===== src/rtl/core_seq_pkg.sv =====
// Shared NPU definitions for the tile sequencer: state encoding,
// legal configuration ranges and the configuration range check.
package core_seq_pkg;

  typedef enum logic [1:0] {
    ST_IDLE    = 2'd0,
    ST_LOAD    = 2'd1,
    ST_COMPUTE = 2'd2,
    ST_DRAIN   = 2'd3
  } state_t;

  localparam int K_MAX      = 3;
  localparam int IC_MAX     = 512;
  localparam int TILE_MAX   = 32;
  localparam int OC_MAX     = 64;
  localparam int STRIDE_MAX = 2;

  // Kernel is 1 or K_MAX; every other field is a 1-based count up to its max.
  function automatic logic cfg_legal(input int k, input int total_ic,
                                     input int img_h, input int img_w,
                                     input int oc, input int stride);
    return (k == 1 || k == K_MAX)
        && (total_ic >= 1) && (total_ic <= IC_MAX)
        && (img_h >= 1) && (img_h <= TILE_MAX)
        && (img_w >= 1) && (img_w <= TILE_MAX)
        && (oc >= 1) && (oc <= OC_MAX)
        && (stride >= 1) && (stride <= STRIDE_MAX);
  endfunction

endpackage


===== src/rtl/core_seq.sv =====
// Tile sequencer: splits the input channels of one tile into passes of
// IC_PER_PASS channels, and for each pass handshakes the row-mem loader and
// the PE array, then drains the partial sums once after the last pass.
module core_seq
  import core_seq_pkg::*;
#(
  parameter int IC_PER_PASS = 4,
  parameter int ICW         = 10
) (
  input  logic           clk,
  input  logic           reset,
  input  logic           core_start,
  input  logic [2:0]     K,
  input  logic [ICW-1:0] TOTAL_IC,
  input  logic [5:0]     IMG_H,
  input  logic [5:0]     IMG_W,
  input  logic [7:0]     OC,
  input  logic [2:0]     STRIDE,
  output logic           busy,
  output logic           core_done,
  output logic           cfg_err,
  output logic           ld_start,
  input  logic           ld_done,
  output logic [ICW-1:0] pass_ic_base,
  output logic [ICW-1:0] pass_ic_cnt,
  output logic           pe_start,
  input  logic           pe_done,
  output logic           pe_accum,
  output logic           drain_start,
  input  logic           drain_done
);

  localparam logic [ICW-1:0] IPP_W = ICW'(IC_PER_PASS);

  typedef struct packed {
    logic [2:0]     k;
    logic [ICW-1:0] total_ic;
    logic [5:0]     img_h;
    logic [5:0]     img_w;
    logic [7:0]     oc;
    logic [2:0]     stride;
  } cfg_t;

  state_t         state;
  cfg_t           cfg_q;
  cfg_t           cfg_in;
  cfg_t           cfg_next;
  logic           start_take;
  logic           cfg_ok;
  logic [ICW:0]   next_base_ext;
  logic           more_passes;
  logic [ICW-1:0] next_base;

  // Channels in the pass starting at base; base is always below total here.
  function automatic logic [ICW-1:0] pass_cnt(input logic [ICW-1:0] total,
                                              input logic [ICW-1:0] base);
    logic [ICW-1:0] rem;
    rem = total - base;
    return (rem > IPP_W) ? IPP_W : rem;
  endfunction

  // Config selection, legality and next-pass arithmetic (one extra bit so
  // base + IC_PER_PASS cannot wrap near the top of the ICW range).
  always_comb begin
    // NOTE: every signal of this block is assigned on every path, so no latch is inferred.
    cfg_in        = '{k: K, total_ic: TOTAL_IC, img_h: IMG_H, img_w: IMG_W,
                      oc: OC, stride: STRIDE};
    start_take    = (state == ST_IDLE) && core_start;
    cfg_next      = start_take ? cfg_in : cfg_q;
    cfg_ok        = cfg_legal(int'(cfg_next.k), int'(cfg_next.total_ic),
                              int'(cfg_next.img_h), int'(cfg_next.img_w),
                              int'(cfg_next.oc), int'(cfg_next.stride));
    next_base_ext = {1'b0, pass_ic_base} + {1'b0, IPP_W};
    more_passes   = next_base_ext < {1'b0, cfg_q.total_ic};
    next_base     = next_base_ext[ICW-1:0];
  end

  // Sequencer FSM with registered handshake pulses; a done input is never
  // accepted in the cycle its own start pulse is high.
  always_ff @(posedge clk) begin
    // NOTE: sequential state uses non-blocking assignments so every register samples pre-edge values.
    if (reset) begin
      state        <= ST_IDLE;
      cfg_q        <= '0;
      busy         <= 1'b0;
      core_done    <= 1'b0;
      cfg_err      <= 1'b0;
      ld_start     <= 1'b0;
      pe_start     <= 1'b0;
      drain_start  <= 1'b0;
      pe_accum     <= 1'b0;
      pass_ic_base <= '0;
      pass_ic_cnt  <= '0;
    end else begin
      core_done   <= 1'b0;
      cfg_err     <= 1'b0;
      ld_start    <= 1'b0;
      pe_start    <= 1'b0;
      drain_start <= 1'b0;
      case (state)
        ST_IDLE: begin
          if (core_start) begin
            cfg_q <= cfg_in;
            if (cfg_ok) begin
              state        <= ST_LOAD;
              busy         <= 1'b1;
              ld_start     <= 1'b1;
              pass_ic_base <= '0;
              pass_ic_cnt  <= pass_cnt(cfg_in.total_ic, '0);
              pe_accum     <= 1'b0;
            end else begin
              cfg_err   <= 1'b1;
              core_done <= 1'b1;
            end
          end
        end
        ST_LOAD: begin
          if (ld_done && !ld_start) begin
            state    <= ST_COMPUTE;
            pe_start <= 1'b1;
          end
        end
        ST_COMPUTE: begin
          if (pe_done && !pe_start) begin
            if (more_passes) begin
              state        <= ST_LOAD;
              ld_start     <= 1'b1;
              pass_ic_base <= next_base;
              pass_ic_cnt  <= pass_cnt(cfg_q.total_ic, next_base);
              pe_accum     <= 1'b1;
            end else begin
              state       <= ST_DRAIN;
              drain_start <= 1'b1;
            end
          end
        end
        ST_DRAIN: begin
          if (drain_done && !drain_start) begin
            state     <= ST_IDLE;
            busy      <= 1'b0;
            core_done <= 1'b1;
          end
        end
        default: state <= ST_IDLE;
      endcase
    end
  end

endmodule


===== config.mk =====
export PLATFORM = asap7
export DESIGN_NAME = core_seq
export DESIGN_NICKNAME = d
export VERILOG_FILES = /design/src/rtl/core_seq_pkg.sv /design/src/rtl/core_seq.sv
export SDC_FILE = /design/constraint.sdc
export NUM_CORES = 1
export LEC_CHECK = 0
export ABC_AREA = 1
export ABC_CLOCK_PERIOD_IN_PS = 970
export BUFFER_PORTS_ARGS = -buffer_cell BUFx2_ASAP7_75t_R
export CAP_MARGIN = 10
export CELL_PAD_IN_SITES_DETAIL_PLACEMENT = 0
export CELL_PAD_IN_SITES_GLOBAL_PLACEMENT = 2
export CORE_ASPECT_RATIO = 0.9
export CORE_MARGIN = 1.5
export CORE_UTILIZATION = 40
export CORNER = WC
export DETAILED_ROUTE_END_ITERATION = 7
export PLACE_DENSITY_LB_ADDON = 0.08
export SKIP_LAST_GASP = 1
export SLEW_MARGIN = 10
export SYNTH_ARGS = -nofsm -noshare
export SYNTH_HDL_FRONTEND = slang
export SYNTH_SLANG_ARGS = --single-unit

===== constraint.sdc =====
# times in ps, capacitances in fF
create_clock -name clk -period 970 [get_ports clk]
set_input_delay 194 -clock clk [delete_from_list [all_inputs] [get_ports clk]]
set_output_delay 194 -clock clk [all_outputs]
set_load 2 [all_outputs]

# --- After elaboration in Yosys (flattened, before gate mapping) ---
# Cells that the tools add are included.
totals:
  register_bits: 65
  latchBits: 0
  ramBits: 0
  romBits: 0
  in_bits: 42
  out_inout_bits: 27
  word_cells: 114
  mem_count: 0
classes:
  add_sub_neg: 2
  multipliers: 0
  div_mod_pow: 0
  magnitude_cmp: 13
  eq_ne: 11
  shift: 0
  n_mux: 40
  bitwise: 4
  reduce_logical: 28
ops:
  columns: ["op", "n"]
  rows:
  - ["$mux W10", 10]
  - ["$pmux W10 S2", 2]
  - ["$mux W36", 1]
  - ["$gt A10 B3 Y1 const B", 2]
  - ["$mux W1", 16]
  - ["$logic_and A1 B1 Y1", 14]
  - ["$ge A6 B1 Y1 const B", 2]
  - ["$le A6 B6 Y1 const B", 2]
  - ["$mux W2", 6]
  - ["$ne A2 B2 Y1 const B", 6]
  - ["$add A10 B3 Y11 const B", 1]
  - ["$lt A11 B10 Y1", 1]
  - ["$ge A10 B1 Y1 const B", 1]
  - ["$le A10 B10 Y1 const B", 1]
  - ["$reduce_and A5 Y1", 2]
  - ["$sub A10 B10 Y10", 1]
  - ["$ge A8 B1 Y1 const B", 1]
  - ["$le A8 B7 Y1 const B", 1]
  - ["$pmux W1 S2", 4]
  - ["$pmux W2 S4", 1]
  - ["$eq A2 B2 Y1 const B", 2]
  - ["$not A1 Y1", 4]
  - ["$reduce_and A4 Y1", 1]
  - ["$reduce_bool A2 Y1", 2]
  - ["11 further kinds", 14]

# --- Depth between registers and ports, before layout ---
# Gate-level depths: netlist (run 1).
logic_depth:
  word_depth: 18
  ltp_mapped: 16
  depth_no_buf: 15

# --- Worst setup path before layout (run 1) ---
# No wires, ideal clock.
synth_timing:
  path_kind: "input -> register"
  startpoint: "in core_start"
  endpoint: "reg pass_ic_base[7]"
  setup_ps: 29.9
  arrival_time_ps: 633.9
  t_required_ps: 940.1
  slack_ps: 306.3
  stages: 16
  n_path_buf: 2
  path_cell_list: "BUFx3 -> INVx2 -> NOR2x1 -> NAND2x1 -> NAND2x1 -> INVx1 -> NAND2x1 -> OAI21x1 -> NAND2x1 -> INVx1 -> NOR2x1 -> NAND3x1 -> OAI21x1 -> BUFx3 -> AO21x1 -> AOI21x1"
synth_between:
  elab_chain_cells: 16
  word_cells_on_any_way: 28
  classes_between: "10 x order compare; 4 x eq/ne; 1 x mux; 13 x reduce/logical"
synth_lines:
  columns: ["element", "line_no", "source"]
  rows:
  - ["start: declaration", "core_seq.sv:12", "input logic core_start,"]
  - ["branches (longest 15 deep; another with $ge A10 B1 Y1)", null, null]
  - ["$reduce_and A5 Y1 (no source line) (*)", null, null]
  - ["end signal: assignment", "core_seq.sv:128", "pass_ic_base <= next_base;"]
  - ["end: declaration", "core_seq.sv:24", "output logic [ICW-1:0] pass_ic_base,"]
# Every way passes the cells marked *.
# A chain may end at the register's enable or synchronous reset.

# --- Worst setup path in the final report (run 1) ---
layout_timing:
  startpoint: "reg pass_ic_base[2]"
  endpoint: "reg pass_ic_base[4]"
layout_between:
  elab_chain_cells: 4
  word_cells_on_any_way: 7
  classes_between: "1 x add/sub; 1 x order compare; 1 x eq/ne; 3 x mux; 1 x reduce/logical"
layout_lines:
  columns: ["element", "line_no", "source"]
  rows:
  - ["$add A10 B3 Y11 (*)", "core_seq.sv:73", "next_base_ext = {1'b0, pass_ic_base} + {1'b0, IPP_W};"]
  - ["$lt A11 B10 Y1 or $mux W10 (tied branches)", "core_seq.sv:74, core_seq.sv:125", null]
  - ["$ne A2 B2 Y1 (no source line) or $mux W10 (tied branches)", null, null]
  - ["$reduce_and A5 Y1 (no source line) or $pmux W10 S2 (tied branches)", null, null]
# Mark *: on every way between the ends. The rest lies on a longest branch, timed or not. The select of a mux whose other input is x is not followed.

==> results of run 1 <==
==> registers in the layout (all words and copies together) (netlist names) <==
register      cells
busy              1
cfg_err           1
cfg_q            35
core_done         1
drain_start       1
ld_start          1
pass_ic_base      8
pass_ic_cnt       3
pe_accum          1
pe_start          1
state             2
==> power by group <==
group          total [mW]  switching [mW]  internal, mW
Combinational      0.0353          0.0199        0.0148
Clock              0.0331          0.0173        0.0158
Sequential         0.0575         0.00240        0.0549
==> logic make-up (layout without fill, tap and decap cells) <==
kind of cell / after synthesis / in the layout
AO/OA/AOI/OAI: 151 / 151
XOR/XNOR: 18 / 18
adder cells (fa/ha/maj): 6 / 6
buffers and inverters: 147 / 166
flip-flops: 55 / 55
other: 1 / 10
AND/OR/NAND/NOR: 217 / 217
==> cell type report <==
type / instances / area (µm²) / area share
well taps: 90 / 2.624 / 0.03673
inverters: 95 / 4.272 / 0.05980
clock inverters: 1 / 0.07290 / 0.001020
multi-input cells: 392 / 42.34 / 0.5927
flip-flops and latches: 55 / 16.04 / 0.2245
repair buffers: 64 / 4.709 / 0.06592
tie cells: 10 / 0.4374 / 0.006122
clock buffers: 6 / 0.9477 / 0.01327
==> per-stage QoR <==
| step | area (µm²) | total power [mW] | cells | util | hold slack (ps) |
|---|---|---|---|---|---|
| floorplan | 67.37 | 0.09120 | 604 | - | 91.71 |
| global placement | 70.42 | 0.09498 | 706 | 0.4259 | 95.70 |
| detailed placement | 70.42 | 0.09517 | 706 | 0.4259 | 97.26 |
| CTS | 71.44 | 0.1269 | 713 | 0.4321 | 97.26 |
| global route | 71.44 | 0.1303 | 713 | 0.4321 | 102.4 |
| finish | 71.44 | 0.1259 | 713 | 0.4321 | 96.45 |
==> routing by layer <==
| metal | track usage | part of all wire | wire, µm | vias to the layer above |
|---|---|---|---|---|
| M4 | 0.01907 | 0.055 | 75 | 37 |
| M2 | 0.1759 | 0.50 | 686 | 2490 |
| M1 | - | - | - | 1908 |
| M7 | 0 | 0 | 0 | - |
| M5 | 0.01617 | 0.026 | 36 | 0 |
| M6 | 0 | 0 | 0 | 0 |
| M3 | 0.1127 | 0.42 | 570 | 165 |
==> worst paths after layout <==
path	start	end
worst min-delay path	ld_start$_SDFF_PP0_	pe_start$_SDFF_PP0_
worst min register to register	ld_start$_SDFF_PP0_	pe_start$_SDFF_PP0_
worst max register to register	pass_ic_base[2]$_SDFFE_PP0P_	pass_ic_base[4]$_SDFFE_PP0P_
worst max-delay path	pass_ic_base[2]$_SDFFE_PP0P_	pass_ic_base[4]$_SDFFE_PP0P_
==> synth_stat cells, types with 2 or more instances <==
cell      count  share of area
OA21x2       11          0.017
XOR2x2       16          0.038
NAND2x2       2         0.0044
AOI21x1      49          0.085
INVx2         6         0.0052
NAND3x1      15          0.036
FAx1          2         0.0061
BUFx2        40          0.044
OA211x2      17          0.030
INVx1        88          0.057
NOR2x2        4         0.0087
NAND2x1      81           0.11
OR3x1         4         0.0052
MAJx2         4         0.0078
AND4x1        6         0.0091
AO21x1       20          0.026
XNOR2x2       2         0.0048
BUFx6f        2         0.0044
DFFHQNx1     55           0.24
OAI21x1      50          0.087
AND2x2       16          0.021
AND3x1       12          0.016
NOR2x1       65          0.085
NOR3x1       10          0.024
BUFx3         8          0.010
==> worst register-to-register path: stages, from the launching register on <==
cell      delay [ps]
DFFHQNx1         178
NOR2x2            98
AOI21x1           48
INVx2             30
AOI21x1           49
INVx3             29
NAND2x2           34
NOR2x2            31
NAND2x1           28
AOI21x1           20
OAI21x1           23
AOI21x1           34
NOR2x2            71
NAND2x1           32
AOI21x1           21
==> flow_summary.toml, run 1 <==
[drt]
ant_nets = 0
vias = 4600
wl_um = 1369
drc = 0
wl_per_cell_um = 1.920
viasPerCell = 6.452
dr.pass1.iters = 4
drt_iter0_drc = 60

[finish]
final_cell_mix = "INVx1, NAND2x1, NOR2x1, BUFx2, DFFHQNx1"
fillers = 956
area_growth_pct = 6.660
drive_gt1_frac = 0.2440
num_antenna_cells = 0
final_common_cell = "INVx1"
fin_nets = 667

[sta]
setup_viol = 0
hold_violations = 0
fin_ws_ps = 226.3
fin_crit_ps = 743.7
slew_headroom = 0.2852
worst_slew_pin_slew_ps = 228.7
rsz0062_at_grt = "false"
fmaxAchievable_ghz = 1.345
skew_ps = 7.153
slew_violations = 0
setup_tns_ps = 0
finalCritPeriodShare = 0.7667

[clocking]
clk_latency_ps = 89
hold_buffers = 0
cts_tree = "done"
clkTransAtPathRegs_ps = 49
clk_path_buf_depth = 2
root_buffer = "BUFx4"
cts_setup_buffers = 0
cts_buffers = 5
h-tree-depth = 2
cts_resized = 0
clock-sinks = 55

[setup_path]
required_ps = 1040
crit_path_start_kind = "flop"
worstPathArrival_ps = 814
crit_family = "simple AND/OR/NAND/NOR gates"
cp-end-kind = "flop"
crit_type = "flop to flop"
reg2reg_setup_slack_ps = 226
crit_top_cell = "AOI21x1"
crit_fanout = 12
slowest_delay_ps = 178
crit_chain = "NOR2x2 -> AOI21x1 -> INVx2 -> AOI21x1 -> INVx3 -> NAND2x2 -> NOR2x2 -> NAND2x1 -> AOI21x1 -> OAI21x1 -> AOI21x1 -> NOR2x2 -> NAND2x1 -> AOI21x1"
crit_cells = 14
slowest_stage = "DFFHQNx1"
path_buf_inv = 2
worst_r2r_path_depth = 14

[pwr]
vdd_drop_max_v = 0.0005416
leakage_nw = 798.8
powerDensity_mw_per_mm2 = 1762

[floorplan]
die_area_um2 = 254.2
ios = 69
rows = 45
core-area_um2 = 165.3
dieWidth_um = 16.64
die-height_um = 15.28
initial_core_util = 0.4051

[global_routing]
grt_pass1_vias = 4365
grt_overflow = 0
grt_max_degree = 35
grtUsageTotal = 0.06641
grt_pass1_wl_um = 2151

[synth]
synth_xor_area_frac = 0.04310
yosys.area_share.simple = 0.3202
yosys_warnings = 1
ys_async_sr_fraction = 0
yosysSeqAreaShare = 0.2394
synth.cell_area_um2 = 66.98
synth.distinct_cells = 35
synth_flop_cell = "DFFHQNx1"
ys_ff_latch = 55
synth_compound_area_frac = 0.2549
synthCells = 595
synth_fa_ha_area_frac = 0.01393
synth_comb_area_leader = "simple AND/OR/NAND/NOR gates"
avgSynthCellArea_um2 = 0.1126

[min_path]
min_path_cells = 1
worstHoldPathType = "flop to flop"

[run_status]
outcome = "complete, no violations"

[place]
dp.final_hpwl_um = 1124
place.gp.congestion = 0.5559
io_buffers = 58
dp_worst_setup_slack_ps = 166.7

[flow_run]
drv_cap = 0
No activity file was read; power rests on OpenSTA's default activity.
==> run 2: changes to the inputs <==
--- a/config.mk
+++ b/config.mk
@@ -6,14 +6,14 @@
 export NUM_CORES = 1
 export LEC_CHECK = 0
 export ABC_AREA = 1
-export ABC_CLOCK_PERIOD_IN_PS = 970
+export ABC_CLOCK_PERIOD_IN_PS = 610
 export BUFFER_PORTS_ARGS = -buffer_cell BUFx2_ASAP7_75t_R
 export CAP_MARGIN = 10
 export CELL_PAD_IN_SITES_DETAIL_PLACEMENT = 0
 export CELL_PAD_IN_SITES_GLOBAL_PLACEMENT = 2
 export CORE_ASPECT_RATIO = 0.9
 export CORE_MARGIN = 1.5
-export CORE_UTILIZATION = 40
+export CORE_UTILIZATION = 33
 export CORNER = WC
 export DETAILED_ROUTE_END_ITERATION = 7
 export PLACE_DENSITY_LB_ADDON = 0.08
==> constraint.sdc (replaced) <==
# times in ps, capacitances in fF
create_clock -name clk -period 610 [get_ports clk]
set_input_delay 122 -clock clk [delete_from_list [all_inputs] [get_ports clk]]
set_output_delay 122 -clock clk [all_outputs]
set_load 2 [all_outputs]
==> flow_summary.toml, run 2 (synthesized netlist as in run 1, its figures left out) <==
[setup_path]
worstPathArrival_ps = 653
crit_chain = "NAND3x1 -> BUFx5 -> BUFx2 -> OA21x2 -> INVx1 -> OAI21x1 -> NOR2x1 -> NAND3x1 -> OAI21x1 -> BUFx6f -> AO21x1 -> AOI21x1"
crit_family = "buffers and inverters"
required_ps = 681
crit_cells = 12
r2r-start = "state[0]$_SDFFE_PP0P_"
rr_endpoint = "pass_ic_base[5]$_SDFFE_PP0P_"
slowest_stage = "DFFHQNx1"
worst_r2r_path_depth = 12
cp-end-kind = "flop"
crit_fanout = 16
crit_path_start_kind = "flop"
slowest_delay_ps = 112
crit_type = "flop to flop"
path_buf_inv = 4
reg2reg_setup_slack_ps = 28

[sta]
rsz0062_at_grt = "true"
skew_ps = 6.138
slew_headroom = 0.3538
setup_tns_ps = 0
fin_ws_ps = 27.89
fin_crit_ps = 582.1
finalCritPeriodShare = 0.9543
setup_viol = 0
worst_slew_pin_slew_ps = 206.8
slew_violations = 0
fmaxAchievable_ghz = 1.718
hold_violations = 0

[min_path]
worstHoldPathType = "primary input to flop"
min-delay-start = "ld_done"
min_path_cells = 2
holdPathEnd = "pe_start$_SDFF_PP0_"

[global_routing]
grt_max_degree = 23
grt_pass1_wl_um = 2333
grt_pass1_vias = 4526
grt_overflow = 0
grtUsageTotal = 0.06229

[drt]
drt_iter0_drc = 60
dr.pass1.iters = 2
wl_um = 1490
drc = 0
vias = 4761
viasPerCell = 6.199
wl_per_cell_um = 1.940
ant_nets = 0

[finish]
final_cell_mix = "BUFx2, INVx1, NAND2x1, NOR2x1, DFFHQNx1"
num_antenna_cells = 0
instances_no_fill = 768
largest_reg_flops = 35
final_common_cell = "BUFx2"
area_growth_pct = 12.86
largest_registers = "cfg_q x35, pass_ic_base x8, pass_ic_cnt x3"
drive_gt1_frac = 0.3015
regMostFlops = "cfg_q"
fin_nets = 713

[clocking]
cts_buffers = 5
clk_path_buf_depth = 2
cts_tree = "done"
clk_latency_ps = 90
root_buffer = "BUFx4"
h-tree-depth = 2
clkTransAtPathRegs_ps = 50
clock-sinks = 55

[place]
place.gp.congestion = 0.5378
io_buffers = 58
dp_cells = 751
dp.final_hpwl_um = 1240
dp_worst_setup_slack_ps = -17.51

[pwr]
powerDensity_mw_per_mm2 = 2589
total_power_mw = 0.1957
leakage_nw = 888.6
vdd_drop_max_v = 0.0009423

[floorplan]
die_area_um2 = 297.6
die-height_um = 16.52
ios = 69
core-area_um2 = 197.9
rows = 49
dieWidth_um = 18.02
initial_core_util = 0.3385

[run_status]
outcome = "complete, no violations"

[flow_run]
drv_cap = 0
-- run 2: what timing repair did --
| action | CTS | global route |
|---|---|---|
| setup buffers | 1 | 8 |
| pin swaps | 1 | 2 |
| hold buffers | 0 | 0 |
| endpoints found under the setup margin | 10 | 12 |
| resized for setup | 0 | 4 |
-- run 2: metal layers --
| layer | track usage | wire [µm] | up-vias |
|---|---|---|---|
| M1 | - | - | 2001 |
| M2 | 0.1627 | 744 | 2571 |
| M3 | 0.1117 | 638 | 153 |
| M4 | 0.01692 | 75 | 36 |
| M5 | 0.01188 | 31 | 0 |
| M6 | 0 | 0 | 0 |
| M7 | 0 | 0 | - |
-- run 2: cell type report --
class	count	area [µm²]
repair buffers	110	8.661
clock inverters	2	0.1895
clock buffers	6	0.6269
well taps	98	2.858
inverters	95	4.272
tie cells	10	0.4374
multi-input cells	392	42.52
fillers	1075	122.3
flip-flops and latches	55	16.04
-- run 2: how the worst max path moves through the flow --
stage	start	endpoint	slack [ps]
after floorplan	pass_ic_base[2]$_SDFFE_PP0P_	pass_ic_cnt[1]$_SDFFE_PP0P_	17
after global placement	core_start	pass_ic_base[3]$_SDFFE_PP0P_	-16
after detailed placement	core_start	pass_ic_base[7]$_SDFFE_PP0P_	-18
after CTS	pass_ic_base[2]$_SDFFE_PP0P_	pass_ic_base[7]$_SDFFE_PP0P_	12
after global routing	state[0]$_SDFFE_PP0P_	pass_ic_base[6]$_SDFFE_PP0P_	-2
final	state[0]$_SDFFE_PP0P_	pass_ic_base[5]$_SDFFE_PP0P_	28
-- run 2: metrics by stage --
stage | hold slack (ps) | utilization | area (µm²)
floorplan | 91.71 | - | 67.37
global placement | 96.65 | 0.3728 | 73.77
detailed placement | 96.47 | 0.3728 | 73.77
CTS | 51.22 | 0.3777 | 74.74
global route | 48.54 | 0.3820 | 75.60
finish | 54.71 | 0.3820 | 75.60
-- run 2: where the power goes --
| group | internal (mW) | switching (mW) |
|---|---|---|
| registers | 0.0873 | 0.00355 |
| logic | 0.0259 | 0.0330 |
| clock network | 0.0157 | 0.0293 |
-- run 2: worst reg2reg max path, stage delays in order (launching register included) --
cell      delay [ps]
DFFHQNx1         112
NAND3x1           55
BUFx5             64
BUFx2             53
OA21x2            48
INVx1             22
OAI21x1           22
NOR2x1            23
NAND3x1           27
OAI21x1           36
BUFx6f            44
AO21x1            39
AOI21x1           18
==> run 3: changes to the inputs <==
--- a/config.mk
+++ b/config.mk
@@ -16,7 +16,7 @@
 export CORE_UTILIZATION = 33
 export CORNER = WC
 export DETAILED_ROUTE_END_ITERATION = 7
-export PLACE_DENSITY_LB_ADDON = 0.08
+export PLACE_DENSITY = 0.81
 export SKIP_LAST_GASP = 1
 export SLEW_MARGIN = 10
 export SYNTH_ARGS = -nofsm -noshare
==> flow_summary.toml, run 3 (synthesized netlist as in run 1, its figures left out) <==
[sta]
setup_tns_ps = 0
hold_violations = 0
worst_slew_pin_slew_ps = 207.4
fmaxAchievable_ghz = 1.705
finalCritPeriodShare = 0.9616
slew_violations = 0
whs_ps = 58.30
skew_ps = 7.689
fin_crit_ps = 586.6
setup_viol = 0
rsz0062_at_grt = "true"
slew_headroom = 0.3519
fin_ws_ps = 23.41

[global_routing]
grt_pass1_vias = 4663
grt_pass1_wl_um = 2258
grtUsageTotal = 0.05878
grt_max_degree = 23
grt_overflow = 0

[place]
dp_worst_setup_slack_ps = -24.66
io_buffers = 58
dp.final_hpwl_um = 1167
place.gp.congestion = 0.5462

[drt]
wl_um = 1430
ant_nets = 0
dr.pass1.iters = 3
viasPerCell = 6.310
drc = 0
drt_iter0_drc = 55
vias = 4871
wl_per_cell_um = 1.852

[floorplan]
dieWidth_um = 18.02
core-area_um2 = 197.9
ios = 69
die_area_um2 = 297.6
die-height_um = 16.52
initial_core_util = 0.3385
rows = 49

[setup_path]
cp-end-kind = "flop"
worstPathArrival_ps = 654
required_ps = 677
crit_fanout = 10
crit_path_start_kind = "flop"
crit_type = "flop to flop"

[pwr]
power.share.clock = 0.259
power.switching_mw = 0.06426
intPower_mw = 0.1387
leakage_nw = 905.4
seqPwrFrac = 0.447
power_frac_comb = 0.294
p_sw_frac = 0.3152
powerDensity_mw_per_mm2 = 2666
vdd_drop_max_v = 0.001011

[clocking]
cts_buffers = 5
clock-sinks = 55
clkTransAtPathRegs_ps = 49
clk_latency_ps = 90
h-tree-depth = 2
root_buffer = "BUFx4"
cts_tree = "done"
hold_buffers = 0
clk_path_buf_depth = 2

[finish]
largest_reg_flops = 35
drive_gt1_frac = 0.3071
final_common_cell = "BUFx2"
fin_nets = 718
area_growth_pct = 14.19
regMostFlops = "cfg_q"
num_antenna_cells = 0
fillers = 1044
largest_registers = "cfg_q x35, pass_ic_base x8, pass_ic_cnt x3"
fin_util = 0.3865
final_cell_mix = "BUFx2, INVx1, NAND2x1, NOR2x1, DFFHQNx1"

[run_status]
outcome = "complete, no violations"

[min_path]
worstHoldPathType = "primary input to flop"

[flow_run]
drv_cap = 0
[run 3: metrics by stage]
stage	area [µm²]	power, mW	instances
floorplan	67.37	0.1446	604
global placement	73.22	0.1528	744
detailed placement	73.22	0.1535	744
CTS	74.62	0.2038	755
global route	76.49	0.2114	772
finish	76.49	0.2039	772
[run 3: layout make-up]
type	instances	area (µm²)	share of cell area
repair buffers	114	9.069	0.1186
clock buffers	6	0.9477	0.01239
inverters	95	4.272	0.05585
multi-input cells	393	42.79	0.5595
clock inverters	1	0.07290	0.0009531
tie cells	10	0.4374	0.005719
well taps	98	2.858	0.03736
flip-flops and latches	55	16.04	0.2097
[run 3: metal layers]
layer  wire (µm)  GRT usage  part of all wire  vias up
M2           624     0.1356              0.44     2651
M1             -          -                 -     2010
M4           117    0.02453             0.082       36
M3           653     0.1128              0.46      174
M7             0          0                 0        -
M6             0          0                 0        0
M5            35    0.01312             0.024        0
[run 3: critical path, cell delays in order (launching register included)]
cell and delay [ps]:
DFFHQNx1 118, NAND3x2 61, BUFx6f 43, BUFx3 43, OR3x1 35, NAND2x1 16, XOR2x2 60, NAND3x1 21
NOR2x1 22, AOI21x1 36, BUFx2 45, OAI21x1 20, NAND2x1 21, AOI21x1 20
[run 3: path summary, 6_finish.rpt]
check	from	end	slack (ps)	depth (start not counted)
worst max-delay path	state[0]$_SDFFE_PP0P_	pass_ic_cnt[2]$_SDFFE_PP0P_	23	13
worst min register to register	ld_start$_SDFF_PP0_	pe_start$_SDFF_PP0_	96	1
worst min-delay path	IMG_W[4]	cfg_q[15]$_SDFFE_PP0P_	58	3
worst max register to register	state[0]$_SDFFE_PP0P_	pass_ic_cnt[2]$_SDFFE_PP0P_	23	13
[run 3: what timing repair did]
item | 4_1_cts | 5_1_grt
gates cloned | 1 | 2
resized for setup | 1 | 8
setup endpoints to repair | 11 | 12
pin swaps | 1 | 8
setup buffers | 3 | 15
[run 3: power groups by stage]
stage / registers (mW) / logic, mW / clock network [mW]
2_1_floorplan: 0.0936 / 0.0509 / 0
3_5_place_dp: 0.0947 / 0.0588 / 0
4_1_cts: 0.0912 / 0.0590 / 0.0536
6_report: 0.0912 / 0.0599 / 0.0529
3_3_place_gp: 0.0946 / 0.0582 / 0
5_1_grt: 0.0915 / 0.0634 / 0.0565
